## src/rtl/sprite_pkg.sv

```systemverilog
// sprite_pkg: shared sprite constants, read-pipeline tag type and a clog2 helper.
package sprite_pkg;
  localparam int CIDXW = 3;
  localparam int SPR_ADDRW = 10;
  localparam int N_SPRITES = 4;
  localparam int IDW = 3;
  typedef struct packed {
    logic           v;
    logic [IDW-1:0] id;
  } tag_t;
  function automatic int clog2(input int n);
    int r;
    r = 0;
    for (int i = 0; i < 31; i++) if ((1 << i) < n) r = i + 1;
    return r;
  endfunction
endpackage

```

## src/rtl/sprite_rom_arbiter_rr_pick.sv

```systemverilog
// rr_pick: round-robin pick of the first eligible index at or after ptr (rotate, priority-encode, un-rotate).
module rr_pick
  import sprite_pkg::*;
#(
  parameter int N  = 4,
  parameter int PW = clog2(N)
) (
  input  logic [N-1:0]  eligible,
  input  logic [PW-1:0] ptr,
  output logic          found,
  output logic [PW-1:0] w
);
  logic [2*N-1:0] dbl;
  logic [N-1:0]   rot;
  logic [PW-1:0]  idx;
  logic [PW:0]    sum;
  always_comb begin
    dbl = {eligible, eligible};
    rot = N'(dbl >> ptr);
    found = |rot;
    idx = '0;
    for (int j = N - 1; j >= 0; j--) if (rot[j]) idx = PW'(j);
    sum = {1'b0, idx} + {1'b0, ptr};
    w = PW'(sum >= (PW+1)'(N) ? sum - (PW+1)'(N) : sum);
  end
endmodule

```

## src/rtl/sprite_rom_arbiter.sv

```systemverilog
// sprite_rom_arbiter: round-robin sharing of one synchronous sprite ROM between N_REQ engines,
// with fixed-latency per-requester read return and a sticky starvation flag.
module sprite_rom_arbiter
  import sprite_pkg::*;
#(
  parameter int N_REQ    = 4,
  parameter int ADDRW    = SPR_ADDRW,
  parameter int DATAW    = CIDXW,
  parameter int ROM_LAT  = 1,
  parameter int MAX_WAIT = 8
) (
  input  logic                   clk,
  input  logic                   rst,
  input  logic                   line,
  input  logic [N_REQ-1:0]       req,
  input  logic [N_REQ*ADDRW-1:0] addr,
  output logic [N_REQ-1:0]       gnt,
  output logic [N_REQ-1:0]       rd_valid,
  output logic [DATAW-1:0]       rd_data,
  output logic [ADDRW-1:0]       rom_addr,
  input  logic [DATAW-1:0]       rom_data,
  output logic                   overrun
);
  localparam int PW = clog2(N_REQ);
  localparam int CW = clog2(MAX_WAIT + 1);
  logic [N_REQ-1:0] gnt_q, gnt_d, rd_valid_q, rd_valid_d, eligible;
  logic [ADDRW-1:0] rom_addr_q, rom_addr_d;
  logic [DATAW-1:0] hold_q, hold_d;
  logic             overrun_q, overrun_d, found, sat;
  logic [PW-1:0]    ptr_q, ptr_d, w;
  logic [CW-1:0]    wait_q [N_REQ];
  logic [CW-1:0]    wait_d [N_REQ];
  logic [ADDRW-1:0] a [N_REQ];
  tag_t             tag_q [ROM_LAT];
  tag_t             tag_d [ROM_LAT];
  genvar g;
  for (g = 0; g < N_REQ; g++) begin : g_unpack
    assign a[g] = addr[g*ADDRW +: ADDRW];
  end
  // Masking the requester being granted this cycle prevents back-to-back double grants.
  assign eligible = req & ~gnt_q;
  rr_pick #(.N(N_REQ), .PW(PW)) u_pick (
    .eligible (eligible),
    .ptr      (ptr_q),
    .found    (found),
    .w        (w)
  );
  always_comb begin
    gnt_d = found ? N_REQ'(1) << w : '0;
    rom_addr_d = found ? a[w] : rom_addr_q;
    ptr_d = line ? '0 : !found ? ptr_q : w == PW'(N_REQ - 1) ? '0 : w + 1'b1;
    tag_d[0] = '{v: found, id: IDW'(w)};
    for (int i = 1; i < ROM_LAT; i++) tag_d[i] = tag_q[i-1];
    rd_valid_d = N_REQ'(tag_q[ROM_LAT-1].v) << tag_q[ROM_LAT-1].id;
    hold_d = |rd_valid_q ? rom_data : hold_q;
    sat = 1'b0;
    for (int i = 0; i < N_REQ; i++) begin
      wait_d[i] = (!req[i] || gnt_d[i]) ? '0 :
                  (gnt_q[i] || wait_q[i] == CW'(MAX_WAIT)) ? wait_q[i] : wait_q[i] + 1'b1;
      sat = sat | (wait_d[i] == CW'(MAX_WAIT));
    end
    overrun_d = sat | (overrun_q & ~line);
  end
  always_ff @(posedge clk or posedge rst) begin
    if (rst) begin
      gnt_q      <= '0;
      rd_valid_q <= '0;
      rom_addr_q <= '0;
      hold_q     <= '0;
      overrun_q  <= 1'b0;
      ptr_q      <= '0;
      for (int i = 0; i < N_REQ; i++) wait_q[i] <= '0;
      for (int i = 0; i < ROM_LAT; i++) tag_q[i] <= '0;
    end else begin
      gnt_q      <= gnt_d;
      rd_valid_q <= rd_valid_d;
      rom_addr_q <= rom_addr_d;
      hold_q     <= hold_d;
      overrun_q  <= overrun_d;
      ptr_q      <= ptr_d;
      for (int i = 0; i < N_REQ; i++) wait_q[i] <= wait_d[i];
      for (int i = 0; i < ROM_LAT; i++) tag_q[i] <= tag_d[i];
    end
  end
  // The ROM output is only meaningful in the valid cycle; otherwise present the last returned word.
  assign rd_data  = |rd_valid_q ? rom_data : hold_q;
  assign gnt      = gnt_q;
  assign rd_valid = rd_valid_q;
  assign rom_addr = rom_addr_q;
  assign overrun  = overrun_q;
endmodule

```

## config.mk

```make
export PLATFORM = asap7
export DESIGN_NAME = sprite_rom_arbiter
export DESIGN_NICKNAME = d
export VERILOG_FILES = /design/src/rtl/sprite_pkg.sv /design/src/rtl/sprite_rom_arbiter_rr_pick.sv /design/src/rtl/sprite_rom_arbiter.sv
export SDC_FILE = /design/constraint.sdc
export NUM_CORES = 1
export LEC_CHECK = 0
export BUFFER_PORTS_ARGS = -buffer_cell BUFx2_ASAP7_75t_R
export CAP_MARGIN = 20
export CORE_ASPECT_RATIO = 1.25
export CORE_UTILIZATION = 50
export CORNER = WC
export DETAILED_ROUTE_END_ITERATION = 6
export MAX_ROUTING_LAYER = M5
export PLACE_DENSITY = 0.78
export RECOVER_POWER = 25
export REMOVE_ABC_BUFFERS = 1
export SLEW_MARGIN = 10
export SYNTH_ARGS = -nofsm -noshare
export SYNTH_HDL_FRONTEND = slang
export SYNTH_SLANG_ARGS = --single-unit
```

## constraint.sdc

```tcl
# times in ps, capacitances in fF
create_clock -name clk -period 450 [get_ports clk]
set_clock_uncertainty 5 [all_clocks]
set_input_delay 90 -clock clk [delete_from_list [all_inputs] [get_ports clk]]
set_output_delay 90 -clock clk [all_outputs]
set_load 2 [all_outputs]
```

# Word-level counts from Yosys, hierarchy flattened
# Index checks and enable logic that the tools add are counted.
# W data, S select, Z words.
# totals
n_memories	0
romBits	0
latchBits	0
output_inout_bits	22
mem_bits_rw	0
elab_cells	78
register_bits	43
input_bits	50
# op_classes
bitwise	9
reduce_logical	15
mul	0
div_mod_pow	0
eq_ne	9
n_addsub	7
n_mux	21
shifts	3
order_cmp	2
# op_table
op	n
$mux W4	9
$eq A4 B4 Y1 const B	8
$bmux W10 S2	1
$mux W10	2
$add A4 B1 Y4 const B	4
$mux W2	8
$logic_or A1 B1 Y1	8
$reduce_or A4 Y1	2
$shr A8 B2 Y4	1
$ge A3 B3 Y1 const B	2
$and A4 B4 Y4	1
$logic_not A1 Y1	4
$not A4 Y4	1
$or A1 B1 Y1	4
$shl A1 B2 Y4	1
$shl A1 B2 Y4 const A	1
$add A2 B2 Y3	1
$mux W3	1
$not A2 Y3	1
$add A2 B1 Y2 const B	1
$eq A2 B2 Y1 const B	1
$reduce_bool A2 Y1	1
$sub A2 B1 Y2 const B	1
$and A1 B1 Y1	1
$not A1 Y1	1

# Longest topological paths before layout
# Gate-level depths: netlist of the first run.
# depth
ltp_word	19
mapped_depth	10
ltp_nobuf	8

# By module
# Synthesis of the first run repeated with hierarchy kept, for this count alone.
# unflattened
hier_cells	256
hier_area_um2	36.260
# by_module_without_submodules
mod	instances	cells_each	area_each_um2	seq_area_each_um2
sprite_rom_arbiter	1	239	34.584	16.300
rr_pick	1	17	1.677	0.000

# Worst setup path after synthesis of the first run
# OpenSTA, ideal clock, no wires.
# synth_path
path_type	register to register
startpoint	reg gnt_q[3] (netlist: gnt[3])
endpoint	reg rom_addr_q[0] (netlist: rom_addr[0])
path_stages_with_launch	10
synth_period_minus_slack_ps	506.1
arrival_time_ps	466.5
setup_slack_ps	-56.1
n_path_buf	1
required_time_ps	410.4
path_cell_list	DFFASRHQNx1 NAND2x1 AOI21x1 AO21x1 OR4x2 AND2x4 INVx2 BUFx12f AO21x1 OA31x2
# synth_via
elab_chain_len	14
word_cells_on_any_way	16
cone_classes	add/sub: 2; order compare: 1; shift: 1; mux: 8; bitwise: 3; reduce/logical: 1
# synth_rtl
element	line	text
from (decl)	sprite_rom_arbiter.sv:26	logic [N_REQ-1:0] gnt_q, gnt_d, rd_valid_q, rd_valid_d, eligible;
from (signal assigned)	sprite_rom_arbiter.sv:75	gnt_q <= gnt_d;
$not A4 Y4 (*)	sprite_rom_arbiter.sv:41	assign eligible = req & ~gnt_q;
$and A4 B4 Y4 (*)	sprite_rom_arbiter.sv:41	
$shr A8 B2 Y4 (*)	sprite_rom_arbiter_rr_pick.sv:19	rot = N'(dbl >> ptr);
$mux W2 (3 in a row)	sprite_rom_arbiter_rr_pick.sv:22	for (int j = N - 1; j >= 0; j--) if (rot[j]) idx = PW'(j);
$mux W2 (*)	sprite_rom_arbiter_rr_pick.sv:22	
$add A2 B2 Y3 (*)	sprite_rom_arbiter_rr_pick.sv:23	sum = {1'b0, idx} + {1'b0, ptr};
net u_pick.sum[0]	sprite_rom_arbiter_rr_pick.sv:16	logic [PW:0] sum;
$ge A3 B3 Y1 or $sub A2 B1 Y2 (tied branches)	sprite_rom_arbiter_rr_pick.sv:24	w = PW'(sum >= (PW+1)'(N) ? sum - (PW+1)'(N) : sum);
$mux W2 (*)	sprite_rom_arbiter_rr_pick.sv:24	
$not A2 Y3 (implied by the code) (*)	sprite_rom_arbiter.sv:50	rom_addr_d = found ? a[w] : rom_addr_q;
$bmux W10 S2 (*)	sprite_rom_arbiter.sv:50	
$mux W10 (implied by the code) (*) (2 in a row)	sprite_rom_arbiter.sv:50	
to (signal assigned)	sprite_rom_arbiter.sv:77	rom_addr_q <= rom_addr_d;
to (decl)	sprite_rom_arbiter.sv:27	logic [ADDRW-1:0] rom_addr_q, rom_addr_d;
# Mark *: on every way through the listed nets, which the timed path passes. The rest lies on a longest branch. The select of a mux whose other input is x is not followed.
# A chain may end at the register's enable or synchronous reset.

# Final worst setup path of the first run
# layout_path
startpoint	reg ptr_q[0]
endpoint	reg rom_addr_q[0] (netlist: rom_addr[0])
# layout_via
elab_chain_len	12
word_cells_on_any_way	14
cone_classes	add/sub: 2; order compare: 1; shift: 1; mux: 8; bitwise: 1; reduce/logical: 1
# layout_rtl
element	line	text
from (decl)	sprite_rom_arbiter.sv:30	logic [PW-1:0] ptr_q, ptr_d, w;
from (signal assigned)	sprite_rom_arbiter.sv:80	ptr_q <= ptr_d;
$shr A8 B2 Y4	sprite_rom_arbiter_rr_pick.sv:19	
$mux W2 (4 in a row)	sprite_rom_arbiter_rr_pick.sv:22	
$add A2 B2 Y3	sprite_rom_arbiter_rr_pick.sv:23	
$ge A3 B3 Y1 or $sub A2 B1 Y2 (tied branches)	sprite_rom_arbiter_rr_pick.sv:24	
$mux W2	sprite_rom_arbiter_rr_pick.sv:24	
$not A2 Y3 (implied by the code)	sprite_rom_arbiter.sv:50	
$bmux W10 S2	sprite_rom_arbiter.sv:50	
$mux W10 (implied by the code) (2 in a row)	sprite_rom_arbiter.sv:50	
# Several ways; a longest one is shown, not always the timed one. The select of a mux whose other input is x is not followed.

==> impl_results.md, run 1 <==
- Status: finished with violations
- Violated checks: negative setup slack
- Iteration count of the initial detailed-routing pass: 4
- # nets final: 507
- Final worst slack: -52.3 ps
- CP endpoint kind: register
- Core area: between 80 and 90 um^2
- Port-buffer cells: between 70 and 80
- Combinational Power Share: about two thirds
- Power per Cell Area: around 11,000 nW/um^2
- Rel. slew slack: 13.8%
- Final instance area: 54.9 um^2
- Total number of vias: 3,285
- R2R depth: 9
- P_leak: 580 nW
- RSZ-0062 raised after global routing: true
- # diodes: 0
- Root Driver: BUFx2
- Post-Syn Area: 42.2 um^2
- Rows: 37
- Share of layout cells above drive strength 1: 50.9%
- Worst min-delay path class: input pin to register
- Vias in the first global route: 3,220
- First-pass GRT wire length: 1390 um
- Seq pwr share: 24.9%
- DRC errors left: 0
- CTS sink count: 43
- Number of stages on the worst hold path: 3
- WL/cell: between 1.5 and 2 um
- Fin. max-slew vios: 0
- Synth top cells by count: DFFASRHQNx1 (43), INVx1 (37), OA21x2 (30)
- Total Wirelength: 831 um
- Sw frac: 39.9%
- FMAX: ~2000 MHz
- Die Footprint: 125 um^2
- CTS tree: done
- Clk pwr share: 7.1%
- Crit path required time: about 500 ps
- Largest net degree at the start of global routing: 24
- Mean Syn Cell Area: 0.139 um^2
- DIE HEIGHT: 12.3 um
- Min Clock Period, post-route: approximately 500 ps
- IO Pins: 72
- Fillers: 439
- Setup TNS: -982 ps
- Total track usage: between 10 and 15%
- Vias/cell: 6.17
- VDD IR max: between 3 and 4 mV
- Critical path class: register to register
- Htree depth: 2
- P_sw: 246 uW
- Synth-to-Final Area Change: 30.3%
- Finish-stage setup viols: 24
- Routability cong.: 0.562
- Worst Path Max Fanout: 6
- CTS clk-pin slew, worst paths: 67 ps
- Global route overflow: 0
- Area of placed instances: 52.4 um^2
- Synth area leader: DFFASRHQNx1
- Top-count cell post-synth: DFFASRHQNx1
- Largest cells by area after synthesis: DFFASRHQNx1 (39%), OA21x2 (7.3%), OA31x2 (5.7%), AND2x2 (4.6%), AO21x1 (4.6%)
- Final Cycle Share: 112%
- Worst slew pin tran: 276 ps
- FF+latch count, synth: 43
- P_int: 370 uW
- Detail Placement HPWL: about 640 um
- Ys async rst share: 100%
- Distinct cells, synth: 38
- Ys flop type: DFFASRHQNx1
- Synth top area share: 38.7%
- Clk Latency, worst-skew pair: 85 ps
- CTS Buffer Depth: 2
- Initial Util: 51.8%
- Synth warn: 1
- Dpl ws: -69.2 ps
- Detailed Route Iter0 Violations: 47
- Data arrival, critical path: 557 ps
- Final hold vios: 0
- Setup crit start kind: register
- CTS Buf Count: 5
- Antenna Nets Post-Route: 0
- Chip Width: approximately 10 um
- Mapped Cells: 304
- Register area share after synthesis: 38.7%
- Max_cap viols: 0
-- layer usage --
metal	vias to the layer above	global-route usage [%]	routed length (um)
M1	1298	-	-
M2	1756	17.7	279
M3	183	17.8	433
M4	48	1.87	74
M5	0	3.74	44
M6	0	-	0
M7	-	-	0
-- metrics by stage --
stage	utilization, %	instances	total power [mW]	hold WS (ps)
after floorplan	-	328	0.429	77.6
after global placement	64.3	511	0.526	89.2
after detailed placement	64.3	511	0.532	90.0
final	67.4	532	0.616	25.6
after CTS	66.9	528	0.608	19.1
after global routing	67.4	532	0.641	18.3
-- worst paths after layout --
kind / startpoint / to / slack [ps]
worst max-delay path: ptr_q[0] / rom_addr[0] / -52
worst min-delay path: line / ptr_q[0] / 26
worst max register to register: ptr_q[0] / rom_addr[0] / -52
worst min register to register: tag_q[3] / rd_valid[3] / 78
max in group asynchronous: rst / wait_q[7] / 209
min in group asynchronous: rst / hold_q[1] / 59
-- power by group through the flow --
| stage | combinational (mW) | clock (mW) | sequential (mW) |
|---|---|---|---|
| 2_1_floorplan | 0.270 | 0 | 0.159 |
| 3_3_place_gp | 0.371 | 0 | 0.155 |
| 3_5_place_dp | 0.376 | 0 | 0.156 |
| 4_1_cts | 0.410 | 0.0444 | 0.154 |
| 5_1_grt | 0.437 | 0.0475 | 0.156 |
| 6_report | 0.419 | 0.0439 | 0.154 |
-- sequential cells by signal (all words and copies together), names as in the netlist --
name	cells
hold_q	3
wait_q	16
rom_addr	10
overrun	1
rd_valid	4
gnt	4
tag_q	3
ptr_q	2
-- cell type report --
cell class                 instances  area (um^2)  share of cell area (%)
clock buffer                       5        0.365                   0.664
clock inverter                     3        0.292                   0.531
inverter                          39         1.87                    3.40
multi-input combinational        203         22.1                    40.3
sequential                        43         16.3                    29.7
tap                               74         2.16                    3.93
tie                               43         1.88                    3.42
timing repair buffer             121         9.84                    17.9
timing repair inverter             1       0.0875                   0.159
-- cells by family (layout without fill, tap and decap cells) --
logic type             after synthesis  count (layout)  share of synthesized area, %
AO/OA/AOI/OAI                       84              84                          24.2
AND/OR/NAND/NOR                    112             112                          25.2
buffers and inverters               57             169                          9.16
flip-flops                          43              43                          38.7
other                                1              43                         0.104
XOR/XNOR                             7               7                          2.66
-- cell usage in the layout, fill, tap and decap left out, types with 2 or more instances in the layout --
master       count
TIEHIx1         43
OR2x2            3
AO31x2           2
INVx2            3
AND4x1           9
BUFx2           98
AO221x1          2
NAND2x1         18
OA31x2          11
OA21x2          30
AND2x4           4
INVx4            3
BUFx3           16
OA211x2          5
AND3x1          21
AOI21x1          4
OAI21x1          5
XNOR2x2          3
INVx5            2
AO21x1          22
OR3x1            8
BUFx6f           9
AND4x2           9
INVx1           34
NAND2x2          2
BUFx4f           2
AND2x2          21
NOR2x1          13
DFFASRHQNx1     43
XOR2x2           4
-- repair_timing --
action	CTS	global route
hold buffers	1	0
setup buffers	5	5
setup endpoints to repair	26	29
gates resized for setup	27	10
pin swaps	14	14
endpoints found under the hold margin	1	0
cloned	4	0
-- critical path, cell delays in order (launching register included) --
cell and delay [ps]:
DFFASRHQNx1 115, BUFx3 45, AND4x2 30, AO31x2 37
AND2x4 32, OR4x2 81, AND2x4 44, INVx5 16
AO21x1 32, OA31x2 38
Power figures use the tool's default switching activity.
==> run 2, diff against run 1 <==
--- a/config.mk
+++ b/config.mk
@@ -8,14 +8,14 @@
 export BUFFER_PORTS_ARGS = -buffer_cell BUFx2_ASAP7_75t_R
 export CAP_MARGIN = 20
 export CORE_ASPECT_RATIO = 1.25
-export CORE_UTILIZATION = 50
+export CORE_UTILIZATION = 49
 export CORNER = WC
 export DETAILED_ROUTE_END_ITERATION = 6
-export MAX_ROUTING_LAYER = M5
 export PLACE_DENSITY = 0.78
 export RECOVER_POWER = 25
 export REMOVE_ABC_BUFFERS = 1
-export SLEW_MARGIN = 10
 export SYNTH_ARGS = -nofsm -noshare
 export SYNTH_HDL_FRONTEND = slang
+export SYNTH_HIERARCHICAL = 1
+export SYNTH_MINIMUM_KEEP_SIZE = 0
 export SYNTH_SLANG_ARGS = --single-unit
==> impl_results.md, run 2 <==
- Status: finished with violations
- Violated checks: negative setup slack
- Clk pwr share: 9.3% (+2.2 points)
- Data arrival, critical path: 557 ps (about the same)
- Crit path required time: 523 ps (+18 ps)
- Worst Path Max Fanout: 8 (+2)
- Post-Syn Area: 36.3 um^2 (-14%)
- Total Wirelength: 700 um (-16%)
- Fin util: 66.7% (-0.70 points)
- DRC errors left: 0 (unchanged)
- Worst hold slack: 35.1 ps (+9.58 ps)
- Largest net degree at the start of global routing: 25 (+4.2%)
- CTS Buf Count: 5 (unchanged)
- XOR/XNOR Fraction of Synth Area: 1.77% (-0.89 points)
- Combinational Power Share: 59.6% (-8.4 points)
- Final hold vios: 0 (unchanged)
- Most frequent cells in the layout: BUFx2 (98), DFFASRHQNx1 (43), TIEHIx1 (43)
- Fin. max-slew vios: 0 (unchanged)
- # nets final: 452 (-11%)
- Total number of vias: 2,846 (-13%)
- Rows: 35 (-5.4%)
- Clk Latency, worst-skew pair: 81 ps (-4 ps)
- Antenna Nets Post-Route: 0 (unchanged)
- CP endpoint kind: register
- Top-count cell post-synth: DFFASRHQNx1
- FMAX: 2060 MHz (+3.7%)
- Max_cap viols: 0 (unchanged)
- CTS Buffer Depth: 2 (unchanged)
- Final Cycle Share: 108% (-4.0 points)
- Min Clock Period, post-route: 484 ps (-17.8 ps)
- Detailed Route Iter0 Violations: 61 (+30%)
- Final instance area: 48.3 um^2 (-12%)
- Ys async rst share: 100% (unchanged)
- Finished Layout Cells: 473 (-11%)
- Largest cells by area after synthesis: DFFASRHQNx1 (45%), NOR2x1 (6.3%), OA21x2 (5.9%), AND2x2 (5.3%), INVx1 (4.5%)
- # diodes: 0 (unchanged)
- Mapped Cells: 256 (-16%)
- Setup crit start kind: register
- Synth top area share: 45.0% (+6.3 points)
- Area of placed instances: 46.6 um^2 (-11%)
- Synth top cells by count: DFFASRHQNx1 (43), INVx1 (37), NOR2x1 (26)
- Largest stage delay, worst path: 102 ps (-13 ps)
- Worst slew pin tran: 254 ps (-22.0 ps)
- Dpl ws: -62.7 ps (+6.44 ps)
- Share of layout cells above drive strength 1: 49.1% (-1.7 points)
- Synth-to-Final Area Change: 33.3%
- CTS tree: done
- RSZ-0062 raised after global routing: true
- DIE HEIGHT: 11.6 um (-5.3%)
- P_leak: 488 nW (-16%)
- Final worst slack: -34.5 ps (+17.8 ps)
- Chip Width: 9.69 um (-5.1%)
- Worst min-delay path class: input pin to register
- Port-buffer cells: 71 (unchanged)
- VDD IR max: 2.48 mV (-33%)
- Iteration count of the initial detailed-routing pass: 4 (unchanged)
- Max FFs per register: 16 (unchanged)
- Crit-path cells: AND2x4 -> INVx2 -> AO21x1 -> OA21x2 -> OA21x2 -> BUFx6f -> AND2x2 -> AO21x1 -> AO222x2 -> AO21x2
- Power per Cell Area: 10,300 nW/um^2 (-7.9%)
- Synth warn: 33 (+32)
- Htree depth: 2 (unchanged)
- Commonest non-fill, non-tap cell in the layout: BUFx2
- Hold Crit Start: rom_data[2]
- WL/cell: 1.48 um (-5.3%)
- Total power: 500 uW (-19%)
- Hold Buf Count CTS: 0 (-1)
- Critical path class: register to register
- Sw frac: 37.9% (-1.9 points)
- P_int: 310 uW (-16%)
- RR Startpoint: gnt[2]
- WP buf/inv: 2 (unchanged)
- First-pass GRT wire length: 1180 um (-15%)
- Seq pwr share: 31.2% (+6.3 points)
- P_sw: 190 uW (-23%)
- Compound-cell area share of the yosys netlist: 23.6% (-0.60 points)
- Routability cong.: 0.548 (-2.5%)
- Vias in the first global route: 2,772 (-14%)
- Simple-Gate Fraction of Synth Area: 20.1% (-5.0 points)
- Critical path's top delay family: compound AO/OA/AOI/OAI gates
- Initial Util: 50.0% (-1.7 points)
- Mean Syn Cell Area: 0.142 um^2 (+2.1%)
- Global route overflow: 0 (unchanged)
- Register area share after synthesis: 45.0% (+6.3 points)
- CTS clk-pin slew, worst paths: 60 ps (-8 ps)
- Placed Cells incl. Taps: 457 (-11%)
- Finish-stage setup viols: 19 (-21%)
- Detail Placement HPWL: 547 um (-14%)
- Top reg by flops: wait_q
- FF+latch count, synth: 43 (unchanged)
- Distinct cells, synth: 33 (-13%)
- Root Driver: BUFx2
- Core area: 72.5 um^2 (-11%)
- IO Pins: 72 (unchanged)
- Main combinational cell family by area after synthesis: compound AO/OA/AOI/OAI gates
- Ys flop type: DFFASRHQNx1
- Vias/cell: 6.02 (-2.6%)
- Slowest cell on crit path: DFFASRHQNx1
- Die Footprint: 113 um^2 (-10%)
- Rel. slew slack: 20.7% (+6.9 points)
- Synth area leader: DFFASRHQNx1
- CP startpoint: gnt[2]
- CTS sink count: 43 (unchanged)
- Total track usage: 7.76% (-3.2 points)
- Adder-Cell Fraction of Synth Area: 0% (unchanged)
- Setup TNS: -426 ps (+556 ps)
run 2: changes by cell type after synthesis, moves of 4 or more:
cell,previous run,this run
AND3x1,21,11
AND4x2,9,0
AO21x1,22,16
AO21x2,0,9
AO222x2,0,9
INVx2,1,5
NAND2x1,20,5
NOR2x1,13,26
OA21x2,30,21
OA31x2,11,1
run 2: worst paths after layout:
check / endpoint / slack, ps / cells past startpoint
min reg2reg: rd_valid[3] / 88 / 2
max in group asynchronous: gnt[1] / 213 / 3
min in group asynchronous: hold_q[1] / 62 / 2
min: hold_q[2] / 35 / 2
max reg2reg: rom_addr[7] / -34 / 10
max: rom_addr[7] / -34 / 10
run 2: cell families (layout without fill, tap and decap cells):
logic type                count (synthesis)  in the layout
and+or+nand+nor                          81             81
AOI/OAI and AO/OA                        74             74
buffers and inverters                    53            158
DFF                                      43             43
xor gates and xnor gates                  4              4
other                                     1             43
run 2: timing repair:
action                     4_1_cts  5_1_grt
pin swaps                        3        3
gates resized for setup         11        7
setup buffers                    4        4
cloned                           0        0
setup endpoints to repair       20       32
run 2: per-layer routing:
metal  up-vias  wire [um]  track usage (%)
M4          40         60             2.64
M2        1527        234             14.9
M5           0         43             3.11
M7           -          0                0
M3         162        362             17.1
M6           0          0                0
M1        1117          -                -
run 2: worst reg2reg max path: cells and delay by family (launching register included):
kind	cells	stage delay (ps)
buf+inv	2	56
flops	1	102
compound gates	6	246
simple gates	2	72
run 2: layout make-up:
| class | count | area [um^2] |
|---|---|---|
| Clock buffer | 8 | 0.714 |
| Fill cell | 401 | 24.1 |
| Multi-Input combinational cell | 159 | 16.8 |
| Inverter | 43 | 2.11 |
| Tie cell | 43 | 1.88 |
| Sequential cell | 43 | 16.3 |
| Timing Repair Buffer | 107 | 8.53 |
| Tap cell | 70 | 2.04 |
run 2: power groups by stage:
stage	clock, mW	sequential [mW]	combinational [mW]
finish	0.0463	0.156	0.298
global route	0.0489	0.159	0.312
CTS	0.0468	0.155	0.290
detailed placement	0	0.158	0.281
global placement	0	0.157	0.278
floorplan	0	0.157	0.197
==> run 3, diff against run 2 <==
--- a/config.mk
+++ b/config.mk
@@ -11,8 +11,9 @@
 export CORE_UTILIZATION = 49
 export CORNER = WC
 export DETAILED_ROUTE_END_ITERATION = 6
+export GPL_ROUTABILITY_DRIVEN = 0
 export PLACE_DENSITY = 0.78
-export RECOVER_POWER = 25
+export RECOVER_POWER = 50
 export REMOVE_ABC_BUFFERS = 1
 export SYNTH_ARGS = -nofsm -noshare
 export SYNTH_HDL_FRONTEND = slang
==> impl_results.md, run 3 (synthesis results as in run 2) <==
- Total power: 499 uW (about the same)
- Data arrival, critical path: 555 ps (-2 ps)
- Global Route M3 Usage: 17.1% (unchanged)
- Min Clock Period, post-route: 483 ps (-1.56 ps)
- Total Wirelength: 702 um (+0.29%)
- Routed M3 length: 361 um (-0.28%)
- DRC errors left: 0 (unchanged)
- Die Footprint: 113 um^2 (unchanged)
- # nets final: 452 (unchanged)
- Slowest cell on crit path: DFFASRHQNx1
- Status: finished with violations
- Critical path class: register to register
- Port-buffer cells: 71 (unchanged)
- Largest stage delay, worst path: 108 ps (+6 ps)
- Setup crit start kind: register
- CTS Buffer Depth: 2 (unchanged)
- Rel. slew slack: 21.2% (+0.49 points)
- M4 Resource Use GR: 2.64% (unchanged)
- Power per Cell Area: 10,300 nW/um^2 (about the same)
- CTS tree: done
- Share of layout cells above drive strength 1: 49.1% (unchanged)
- First-pass GRT wire length: 1180 um (unchanged)
- DIE HEIGHT: 11.6 um (unchanged)
- Global routing's busiest layer: M3
- Core area: 72.5 um^2 (unchanged)
- Finish-stage setup viols: 20 (+1)
- Crit path required time: 522 ps (about the same)
- Top reg by flops: wait_q
- Antenna Nets Post-Route: 0 (unchanged)
- GR Layer Usage M2: 14.9% (unchanged)
- Vias in the first global route: 2,772 (unchanged)
- Crit-path cells: AND2x4 -> AO21x1 -> OA21x2 -> OA21x2 -> BUFx6f -> AND2x2 -> AO21x1 -> AO222x2 -> AO21x2
- Commonest non-fill, non-tap cell in the layout: BUFx2
- Worst min-delay path class: input pin to register
- Vias/cell: 6.01 (-0.18%)
- Register-to-register setup slack: -33 ps (+2 ps)
- Final hold vios: 0 (unchanged)
- Iteration count of the initial detailed-routing pass: 4 (unchanged)
- WP buf/inv: 1 (-1)
- Final worst slack: -32.9 ps (+1.56 ps)
- Most frequent cells in the layout: BUFx2 (99), DFFASRHQNx1 (43), TIEHIx1 (43)
- Rows: 35 (unchanged)
- Fillers: 401 (unchanged)
- Initial Util: 50.0% (unchanged)
- Chip Width: 9.69 um (unchanged)
- Detail Placement HPWL: 547 um (unchanged)
- Total number of vias: 2,841 (-0.18%)
- Root Driver: BUFx2
- Total track usage: 7.76% (unchanged)
- Hold Buf Count CTS: 0 (unchanged)
- Htree depth: 2 (unchanged)
- Global route overflow: 0 (unchanged)
- Largest net degree at the start of global routing: 25 (unchanged)
- Detailed Route Iter0 Violations: 55 (-9.8%)
- CP endpoint kind: register
- Fin. max-slew vios: 0 (unchanged)
- P_leak: 486 nW (-0.24%)
- CTS sink count: 43 (unchanged)
- Synth-to-Final Area Change: 33.2% (about the same)
- Worst slew pin tran: 252 ps (-1.56 ps)
- CTS clk-pin slew, worst paths: 59 ps (about the same)
- M2 WL: 238 um (+1.7%)
- Final Cycle Share: 107% (-0.35 points)
- IO Pins: 72 (unchanged)
- M4 Wirelength: 58 um (-3.3%)
- WL/cell: 1.48 um (+0.29%)
- Setup TNS: -416 ps (+10.5 ps)
- # diodes: 0 (unchanged)
- Critical path's top delay family: compound AO/OA/AOI/OAI gates
- CTS Buf Count: 5 (unchanged)
- FMAX: 2070 MHz (+0.32%)
- RSZ-0062 raised after global routing: true
- Max FFs per register: 16 (unchanged)
- Clk Latency, worst-skew pair: 80 ps (about the same)
- VDD IR max: 2.48 mV (-0.17%)
- Worst Path Max Fanout: 8 (unchanged)
- Violated checks: negative setup slack
- Max_cap viols: 0 (unchanged)
-- run 3: layer usage --
layer  part of all wire [%]  up-vias
M1                        -     1117
M2                       34     1519
M3                       51      165
M4                      8.3       40
M5                      6.1        0
M6                        0        0
M7                        0        -
-- run 3: final timing paths --
path | start | cells past startpoint | to
max | gnt[3] | 9 | rom_addr[7]
min | rom_data[2] | 2 | hold_q[2]
max reg2reg | gnt[3] | 9 | rom_addr[7]
min reg2reg | tag_q[3] | 2 | rd_valid[3]
max in group asynchronous | rst | 3 | rom_addr[2]
min in group asynchronous | rst | 2 | hold_q[1]
-- run 3: per-stage QoR --
| stage | setup slack (ps) | util, % | instance area, um^2 | std cells | hold slack [ps] |
|---|---|---|---|---|---|
| finish | -32.9 | 66.7 | 48.3 | 473 | 35.1 |
| CTS | -33.7 | 66.1 | 47.9 | 469 | 22.9 |
| floorplan | -101 | - | 36.8 | 288 | 86.6 |
| detailed placement | -62.7 | 64.3 | 46.6 | 457 | 89.5 |
| global placement | -58.9 | 64.3 | 46.6 | 457 | 88.6 |
| global route | -42.2 | 66.7 | 48.3 | 473 | 26.6 |
-- run 3: power breakdown --
part | internal [mW] | total (mW) | leakage, nW | switching, mW
Sequential | 0.125 | 0.156 | 92.2 | 0.0306
Combinational | 0.165 | 0.298 | 383 | 0.132
Clock | 0.0195 | 0.0461 | 10.8 | 0.0266
-- run 3: cell type report --
cell class / count / area, um^2 / area share, %
repair buffers: 107 / 8.49 / 17.6
clock buffers: 8 / 0.714 / 1.48
tie cells: 43 / 1.88 / 3.89
well taps: 70 / 2.04 / 4.23
multi-input cells: 159 / 16.8 / 34.7
flip-flops and latches: 43 / 16.3 / 33.7
inverters: 43 / 2.11 / 4.38
-- run 3: what timing repair did --
item                                    4_1_cts  5_1_grt
pin swaps                                     3        3
endpoints found under the setup margin       20       32
cloned                                        0        0
setup buffers                                 4        4
gates resized for setup                      11        7
-- run 3: worst register-to-register path, stage delays in order, from the launching register on --
cell,delay (ps)
DFFASRHQNx1,108
AND2x4,42
AO21x1,34
OA21x2,26
OA21x2,61
BUFx6f,43
AND2x2,33
AO21x1,33
AO222x2,59
AO21x2,37
